[config.mk]
export PLATFORM = ihp-sg13g2
export DESIGN_NAME = tlb_array_ctrl
export DESIGN_NICKNAME = d
export VERILOG_FILES = /design/src/rtl/tlb_array_ctrl.sv
export SDC_FILE = /design/constraint.sdc
export NUM_CORES = 2
export LEC_CHECK = 0
export ABC_AREA = 0
export BUFFER_PORTS_ARGS = -buffer_cell sg13g2_buf_2
export CORE_MARGIN = 24
export CORE_UTILIZATION = 29
export DETAILED_ROUTE_END_ITERATION = 16
export PLACE_DENSITY = 0.44
export RECOVER_POWER = 50
export SETUP_SLACK_MARGIN = 0.4
export SLEW_MARGIN = 20
export SYNTH_ARGS = -nofsm -noshare
export SYNTH_HDL_FRONTEND = slang
export SYNTH_SLANG_ARGS = --single-unit
[constraint.sdc]
create_clock -name clk -period 3.8 [get_ports clk]
set_input_delay 0 -clock clk [delete_from_list [all_inputs] [get_ports clk]]
set_output_delay 0 -clock clk [all_outputs]
set_load 0.02 [all_outputs]
[src/rtl/tlb_array_ctrl.sv]
// LoongArch32 software-managed TLB array with TLBWR/TLBFILL/TLBRD/TLBSRCH controller.
// Define TLB_INVTLB_EN to add the INVTLB port group and single-cycle invalidate logic.
module tlb_array_ctrl #(
  parameter int ENTRIES = 16,
  parameter int INDEX_W = 4
) (
  input  logic               clk,
  input  logic               rst_n,
  input  logic               tlbwr_req,
  input  logic               tlbfill_req,
  input  logic               tlbrd_req,
  input  logic               tlbsrch_req,
  input  logic [INDEX_W-1:0] csr_tlbidx_idx,
  input  logic [5:0]         csr_tlbidx_ps,
  input  logic               csr_tlbidx_ne,
  input  logic [18:0]        csr_tlbehi_vppn,
  input  logic [31:0]        csr_tlbelo0,
  input  logic [31:0]        csr_tlbelo1,
  input  logic [9:0]         csr_asid,
`ifdef TLB_INVTLB_EN
  input  logic               inv_req,
  input  logic [4:0]         inv_op,
  input  logic [9:0]         inv_asid,
  input  logic [18:0]        inv_vppn,
`endif
  output logic               busy,
  output logic               TLBRD_en,
  output logic [19:0]        TLB_PPN_0_RD,
  output logic [19:0]        TLB_PPN_1_RD,
  output logic [5:0]         TLB_flags_0,
  output logic [5:0]         TLB_flags_1,
  output logic               TLB_G_0,
  output logic               TLB_G_1,
  output logic [18:0]        rd_vppn,
  output logic [5:0]         rd_ps,
  output logic [9:0]         rd_asid,
  output logic               rd_ne,
  output logic               srch_done,
  output logic               srch_hit,
  output logic [INDEX_W-1:0] srch_idx
);

  // Requests are single-cycle pulses accepted only in IDLE; anything else is dropped.
  typedef enum logic {IDLE, SRCH} state_e;

  typedef struct packed {
    logic [18:0] vppn;
    logic [5:0]  ps;
    logic [9:0]  asid;
    logic        g;
    logic [19:0] ppn0;
    logic [5:0]  flags0;
    logic [19:0] ppn1;
    logic [5:0]  flags1;
  } fields_t;

  typedef struct packed {
    logic    e;
    fields_t f;
  } entry_t;

  state_e             state_q, state_d;
  logic [INDEX_W-1:0] scan_idx_q, scan_idx_d;
  logic [INDEX_W-1:0] fill_ptr_q, fill_ptr_d;
  entry_t             tlb_q [ENTRIES];
  entry_t             tlb_d [ENTRIES];
  fields_t            rd_q, rd_d;
  logic               rd_ne_q, rd_ne_d;
  logic               rd_en_q, rd_en_d;
  logic               done_q, done_d;
  logic               hit_q, hit_d;
  logic [INDEX_W-1:0] sidx_q, sidx_d;

  logic               idle, wr_go, fill_go, rd_go, srch_go;
  entry_t             new_entry;
  logic [INDEX_W-1:0] cmp_idx;
  logic               cmp_hit;

  function automatic logic vppn_eq(input logic [5:0] ps, input logic [18:0] a,
                                   input logic [18:0] b);
    if (ps == 6'd21) return a[18:9] == b[18:9];
    return a == b;
  endfunction

`ifdef TLB_INVTLB_EN
  logic inv_go;

  function automatic logic inv_hit(input entry_t ent, input logic [4:0] op,
                                   input logic [9:0] asid, input logic [18:0] vppn);
    logic am, vm, res;
    am = (ent.f.asid == asid);
    vm = vppn_eq(ent.f.ps, ent.f.vppn, vppn);
    case (op)
      5'd0, 5'd1: res = 1'b1;
      5'd2:       res = ent.f.g;
      5'd3:       res = ~ent.f.g;
      5'd4:       res = ~ent.f.g & am;
      5'd5:       res = ~ent.f.g & am & vm;
      5'd6:       res = (ent.f.g | am) & vm;
      default:    res = 1'b0;
    endcase
    return res;
  endfunction

  assign inv_go = idle & ~tlbwr_req & ~tlbfill_req & ~tlbrd_req & ~tlbsrch_req & inv_req;
`endif

  assign idle    = (state_q == IDLE);
  assign wr_go   = idle & tlbwr_req;
  assign fill_go = idle & ~tlbwr_req & tlbfill_req;
  assign rd_go   = idle & ~tlbwr_req & ~tlbfill_req & tlbrd_req;
  assign srch_go = idle & ~tlbwr_req & ~tlbfill_req & ~tlbrd_req & tlbsrch_req;

  always_comb begin
    new_entry          = '0;
    new_entry.e        = ~csr_tlbidx_ne;
    new_entry.f.vppn   = csr_tlbehi_vppn;
    new_entry.f.ps     = csr_tlbidx_ps;
    new_entry.f.asid   = csr_asid;
    new_entry.f.g      = csr_tlbelo0[6] & csr_tlbelo1[6];
    new_entry.f.ppn0   = csr_tlbelo0[27:8];
    new_entry.f.flags0 = csr_tlbelo0[5:0];
    new_entry.f.ppn1   = csr_tlbelo1[27:8];
    new_entry.f.flags1 = csr_tlbelo1[5:0];
  end

  // Entry 0 is compared in the request cycle itself so a hit at k completes k+1 cycles later.
  assign cmp_idx = idle ? '0 : scan_idx_q;
  assign cmp_hit = tlb_q[cmp_idx].e &&
                   (tlb_q[cmp_idx].f.g || (tlb_q[cmp_idx].f.asid == csr_asid)) &&
                   vppn_eq(tlb_q[cmp_idx].f.ps, tlb_q[cmp_idx].f.vppn, csr_tlbehi_vppn);

  always_comb begin
    state_d    = state_q;
    scan_idx_d = scan_idx_q;
    fill_ptr_d = fill_ptr_q;
    for (int i = 0; i < ENTRIES; i++) tlb_d[i] = tlb_q[i];
    rd_d       = rd_q;
    rd_ne_d    = rd_ne_q;
    rd_en_d    = 1'b0;
    done_d     = 1'b0;
    hit_d      = hit_q;
    sidx_d     = sidx_q;

    if (wr_go) tlb_d[csr_tlbidx_idx] = new_entry;

    if (fill_go) begin
      tlb_d[fill_ptr_q] = new_entry;
      fill_ptr_d        = fill_ptr_q + INDEX_W'(1);
    end

    if (rd_go) begin
      rd_en_d = 1'b1;
      rd_ne_d = ~tlb_q[csr_tlbidx_idx].e;
      rd_d    = tlb_q[csr_tlbidx_idx].e ? tlb_q[csr_tlbidx_idx].f : '0;
    end

    if (srch_go) begin
      if (cmp_hit) begin
        done_d = 1'b1;
        hit_d  = 1'b1;
        sidx_d = '0;
      end else begin
        state_d    = SRCH;
        scan_idx_d = INDEX_W'(1);
      end
    end else if (state_q == SRCH) begin
      if (cmp_hit) begin
        done_d  = 1'b1;
        hit_d   = 1'b1;
        sidx_d  = scan_idx_q;
        state_d = IDLE;
      end else if (scan_idx_q == INDEX_W'(ENTRIES - 1)) begin
        done_d  = 1'b1;
        hit_d   = 1'b0;
        sidx_d  = '0;
        state_d = IDLE;
      end else begin
        scan_idx_d = scan_idx_q + INDEX_W'(1);
      end
    end

`ifdef TLB_INVTLB_EN
    if (inv_go) begin
      for (int i = 0; i < ENTRIES; i++)
        if (inv_hit(tlb_q[i], inv_op, inv_asid, inv_vppn)) tlb_d[i].e = 1'b0;
    end
`endif
  end

  always_ff @(posedge clk or negedge rst_n) begin
    if (!rst_n) begin
      state_q    <= IDLE;
      scan_idx_q <= '0;
      fill_ptr_q <= '0;
      for (int i = 0; i < ENTRIES; i++) tlb_q[i] <= '0;
      rd_q       <= '0;
      rd_ne_q    <= 1'b0;
      rd_en_q    <= 1'b0;
      done_q     <= 1'b0;
      hit_q      <= 1'b0;
      sidx_q     <= '0;
    end else begin
      state_q    <= state_d;
      scan_idx_q <= scan_idx_d;
      fill_ptr_q <= fill_ptr_d;
      for (int i = 0; i < ENTRIES; i++) tlb_q[i] <= tlb_d[i];
      rd_q       <= rd_d;
      rd_ne_q    <= rd_ne_d;
      rd_en_q    <= rd_en_d;
      done_q     <= done_d;
      hit_q      <= hit_d;
      sidx_q     <= sidx_d;
    end
  end

  assign busy         = (state_q == SRCH);
  assign TLBRD_en     = rd_en_q;
  assign TLB_PPN_0_RD = rd_q.ppn0;
  assign TLB_PPN_1_RD = rd_q.ppn1;
  assign TLB_flags_0  = rd_q.flags0;
  assign TLB_flags_1  = rd_q.flags1;
  assign TLB_G_0      = rd_q.g;
  assign TLB_G_1      = rd_q.g;
  assign rd_vppn      = rd_q.vppn;
  assign rd_ps        = rd_q.ps;
  assign rd_asid      = rd_q.asid;
  assign rd_ne        = rd_ne_q;
  assign srch_done    = done_q;
  assign srch_hit     = hit_q;
  assign srch_idx     = sidx_q;

endmodule

======== After elaboration in Yosys (flattened, before gate mapping) ========
Cells that the tools add are included.
word-level totals
  flip-flop bits (word level) ............. 1529
  output and inout port bits .............. 98
cells by class
  $add $sub $neg .......................... 2
  order comparisons ....................... 5
  equality and inequality tests ........... 8
  muxes and demuxes ....................... 45
  bitwise operators ....................... 18
  reduce and logical (&&, ||, !) cells .... 9
operators by type and width
  kind                 count
  $bwmux 1424          2
  $mux 1424            2
  $bmux 89 s4          2
  $demux 89 s4         2
  $mux 89              6
  $mux 88              1
  $mux 4               11
  $eq 10x10->1         2
  $eq 19x19->1         1
  $mux 1               19
  $ge 5x5->1 const B   3
  $not 4->5            3
  $lt 5x1->1 const B   2
  $add 4x1->4 const B  2
  $and 1x1->1          8
  $not 1->1            7
  $eq 6x5->1 const B   1
  $reduce_and 3->1     2
  $eq 4x4->1 const B   1
  $logic_and 1x1->1    4
  $ne 2x2->1 const B   2
  $reduce_bool 2->1    2
  $ne 2x1->1 const B   1
  $logic_or 1x1->1     1

======== Longest topological paths before layout ========
  depth in word-level cells ............... 12
  gate-level depth with buffers ........... 17

======== Worst setup path before layout ========
Ideal clock, no wire load.
  kind .................................... reg-to-reg
  start ................................... register state_q (netlist: busy)
  end ..................................... register scan_idx_q[1]
  library setup time ...................... 0.121 ns
  arrival time ............................ 1.911 ns
  slack ................................... 1.768 ns
  stages on the path, launching flop included .. 15
  path buffers ............................ 4
  cell sequence ........................... dfrbpq_1 buf_8 buf_16 and2_1 buf_8 mux4_1 mux2_1 xnor2_1 nand3_1 a221oi_1 nand4_1 a221oi_1 buf_4 mux2_1 or3_1
on the way
  cells in the longest elaborated chain, start to end .. 11
RTL lines
  what                                         line           text
  from (decl)                                  62             state_e state_q, state_d;
  from (signal assigned)                       204            state_q <= state_d;
  $mux 4                                       128            assign cmp_idx = idle ? '0 : scan_idx_q;
  $not 4->5 (implied by the code)              129, 130, 131
  $bmux 89 s4                                  129, 130, 131
  $mux 89 (implied by the code) (2 in series)  131            vppn_eq(tlb_q[cmp_idx].f.ps, tlb_q[cmp_idx].f.vppn, csr_tlbehi_vppn);
  $eq 10x10->1 (tied with other cells)         81             if (ps == 6'd21) return a[18:9] == b[18:9];
  $mux 1 or $logic_or 1x1->1 (tied branches)   81, 130
  $mux 1 or $logic_and 1x1->1 (tied branches)  82, 129
  $logic_and 1x1->1                            130            (tlb_q[cmp_idx].f.g || (tlb_q[cmp_idx].f.asid == csr_asid)) &&
  $not 1->1 (no line)                          -
  $reduce_and 3->1 (no line)                   -
  to (signal assigned)                         205            scan_idx_q <= scan_idx_d;
  to (decl)                                    63             logic [INDEX_W-1:0] scan_idx_q, scan_idx_d;
Parallel ways exist; a longest one is shown, timed or not. The select of a mux whose other input is x is not followed.
A chain may end at the register's enable or synchronous reset.

======== Final worst setup path ========
  start ................................... register scan_idx_q[2]
  end ..................................... register done_q (netlist: srch_done)
on the way
  cells in the longest elaborated chain, start to end .. 12
RTL lines
  what                                         line           text
  $mux 4                                       128
  $not 4->5 (implied by the code)              129, 130, 131
  $bmux 89 s4                                  129, 130, 131
  $mux 89 (implied by the code) (2 in series)  131
  $eq 10x10->1 (tied with other cells)         81
  $mux 1 or $logic_or 1x1->1 (tied branches)   81, 130
  $mux 1 or $logic_and 1x1->1 (tied branches)  82, 129
  $logic_and 1x1->1                            130
  $mux 1                                       168            if (cmp_hit) begin
  $mux 1                                       167            end else if (state_q == SRCH) begin
  $mux 1 *                                     158            if (srch_go) begin
  net done_d                                   70             logic done_q, done_d;
  to (signal assigned)                         211            done_q <= done_d;
  to (decl)                                    70
Mark *: on every way through the listed nets, which the timed path passes. The rest lies on a longest branch. The select of a mux whose other input is x is not followed.

==> results_dict.tcl <==
set metrics [dict create \
    syn_inst 5177 \
    vdd.ir_drop.worst_mv 10.7 \
    worst_slew_margin_rel 0.683 \
    outcome "complete, but fails checks" \
    routed_wire_length_per_instance_um 54.9 \
    clk_latency_ns 0.46 \
    end_kind "register" \
    die_w_um 733 \
    remaining_drc_errors 0 \
    num-nets-final 6277 \
    clk_transition_reported_paths_ns 0.03 \
    critical_r2r_launch "scan_idx_q[2]$_DFFE_PN0P_" \
    numClockSinks 1529 \
    synth_top_area_frac 0.550 \
    critical_path_class "register to register" \
    antenna_found_initial 15 \
    shortest_period_the_worst_path_allows_ns 3.19 \
    detailedRoute.firstIterationViolations 2015 \
    timing_worst_slew_pin_value_ns 0.795 \
    crit_fanout 8 \
    core_um2 466000 \
    hold_class "primary input to register" \
    timing.final.hold_violations 0 \
    ff2ff_setup_slack_ns 0.61 \
    htree_num_levels 5 \
    fp.dieArea_um2 538000 \
    worstSetupStartpointType "register" \
    drt-total-wl_mm 338 \
    grt_setup_unrepaired "no" \
    crit_path_start "scan_idx_q[2]$_DFFE_PN0P_" \
    worst-endpoint-arrival_ns 3.52 \
    p_leak_nw 20800 \
    synth.most_common_cell "dfrbpq_1" \
    gp_congestion 0.470 \
    setup_viol 0 \
    tns_ns 0 \
    yosys.area.top_type "dfrbpq_1" \
    final_antenna_net_count 0 \
    final_layout_size_suffix_gt1_frac 0.0814 \
    yosys_most_used_dff "dfrbpq_1" \
    critical_path.reg2reg.endpoint "srch_done$_DFF_PN0_" \
    routed-via-count 46100 \
    synth_area_leaders "dfrbpq_1, mux2_1, mux4_1" \
    drv.max_cap_violation_count 0 \
    pwr_cell_area_nw_per_um2 421 \
    r2r_cells 16 \
    final_min_period_over_clock_period 0.840 \
    detailedPlacementHpwl_mm 253 \
    holdPathEnd "tlb_q[1343]$_DFF_PN0_" \
    global_route_wire_length_before_repair_mm 476 \
    clockBufferDepth 4 \
    synth_fp_nets 5287 \
    finish.utilization 0.327 \
    final.fill_count 28600 \
    yosys_warnings 1 \
    finalMaxSlewViolations 0 \
    clock_tree.root_cell "buf_16" \
    row_count 180 \
    floorplan.initialDensity 0.292 \
    netlist_top_cells_count "dfrbpq_1, mux2_1, mux4_1" \
    fin_worst_skew_ns 0.0158 \
    grt.total_usage 0.0793 \
    first_global_vias 51700 \
    floorplan.die.height_um 733 \
    io_pins 208 \
    grt_start_max_net_pins 17 \
    tap-cell-count 0 \
    tritoncts "done" \
    max_freq_mhz 313 \
    cts_inserted_buffers 241 \
    hold_depth 3 \
    synth-seq-cells 1529 \
    area_growth_from_synthesis_to_final_layout_pct 11.9 \
    failed_checks "max-fanout violations" \
    drt_pre_antenna_iters 5 \
    yosysUniqueCellTypes 38 \
    avgSynthCellArea_um2 26.3 \
    yosysSeqAreaShare 0.550 \
    timing.critical_path.required_ns 4.12 \
    global_route_total_overflow 0 \
    fanout_violations 1 \
    worst_hold_startpoint "csr_tlbelo1[10]" \
    port_buffers 197 \
    mappedNetlistArea_um2 136000 \
    routed_via_density 7.48 \
]
critical path, stage by stage (launching register included):
cell and delay [ns]:
dfrbpq_1 0.30, buf_4 0.21, buf_1 0.15, buf_1 0.20
buf_1 0.28, and3_1 0.18, a221oi_1 0.04, a221oi_1 0.21
nand2b_1 0.14, nand3_1 0.09, a221oi_1 0.15, nand4_1 0.39
a221oi_1 0.18, buf_2 0.18, buf_1 0.16, nand2_2 0.10
a21oi_1 0.09
layer usage:
layer / GRT usage / vias to the layer above / part of all wire / routed length (um)
Metal1: - / 22800 / - / -
Metal2: 0.177 / 22900 / 0.50 / 169000
Metal3: 0.143 / 439 / 0.49 / 166000
Metal4: 0.000144 / 32 / 0.0078 / 2660
Metal5: 0 / - / 0.00080 / 270
report_power, final:
part | internal (mW) | switching, mW | total (mW)
clock network | 9.27 | 5.12 | 14.4
registers | 32.3 | 3.35 | 35.7
logic | 8.09 | 5.98 | 14.1
total | 49.7 | 14.5 | 64.2
timing repair:
item / in CTS / in global routing
setup buffers: 0 / 3
hold endpoints to repair: 1359 / 1
hold buffers: 124 / 1
setup endpoints to repair: 0 / 11
resized for setup: 0 / 11
layout make-up:
class,count,area [um2],share of cell area
flip-flops and latches,1529,74900,0.492
multi-input cells,2991,54400,0.357
repair buffers,1349,11700,0.0766
clock buffers,242,11000,0.0721
inverters,55,308,0.00203
clock inverters,1,5.44,0.0000357
diodes,1,5.44,0.0000357
placed cells by master, fill, tap and decap left out, drive strengths merged, types with 55 or more instances in the layout:
master,synthesis,layout
mux2,1426,1426
a21oi,81,81
inv,55,56
a221oi,55,55
buf,602,1466
nand2b,158,158
o21ai,265,265
a22oi,63,63
dfrbpq,1529,1529
nand2,224,224
dlygate4sd3,0,125
mux4,480,480
registers in the layout, indices dropped and copies added, names as in the netlist, 4 cells and up:
name	flops
rd_ps	6
rd_asid	10
fill_ptr_q	4
scan_idx_q	4
rd_vppn	19
TLB_flags_0	6
srch_idx	4
TLB_PPN_1_RD	20
TLB_flags_1	6
TLB_PPN_0_RD	20
tlb_q	1424
how the worst max path moves through the flow:
stage,to,slack (ns),cells after the start
floorplan,scan_idx_q[1]$_DFFE_PN0P_,1.77,14
global placement,srch_hit$_DFFE_PN0P_,0.50,15
detailed placement,srch_done$_DFF_PN0_,0.50,15
CTS,srch_done$_DFF_PN0_,0.47,15
global route,srch_done$_DFF_PN0_,0.41,16
finish,srch_done$_DFF_PN0_,0.61,16
metrics by stage:
stage	power (mW)	hold WS [ns]	cells	worst slack [ns]	cell area, um2
CTS	64.5	0.00314	6163	0.475	152000
finish	64.2	0.160	6168	0.607	152000
global route	66.7	0.00442	6168	0.412	152000
detailed placement	49.9	0.203	5796	0.504	139000
global placement	49.9	0.201	5796	0.502	139000
floorplan	45.4	0.0970	5177	1.77	136000
cell families (layout without fill, tap and decap cells):
kind of cell | after synthesis | in the layout | synth area share
AO/OA/AOI/OAI | 488 | 488 | 0.0362
multiplexers | 1906 | 1906 | 0.324
other | 0 | 1 | 0
buffers and inverters | 657 | 1647 | 0.0501
AND/OR/NAND/NOR | 571 | 571 | 0.0363
XOR/XNOR | 26 | 26 | 0.00277
flip-flops | 1529 | 1529 | 0.550
(Power assumes the default switching activity.)
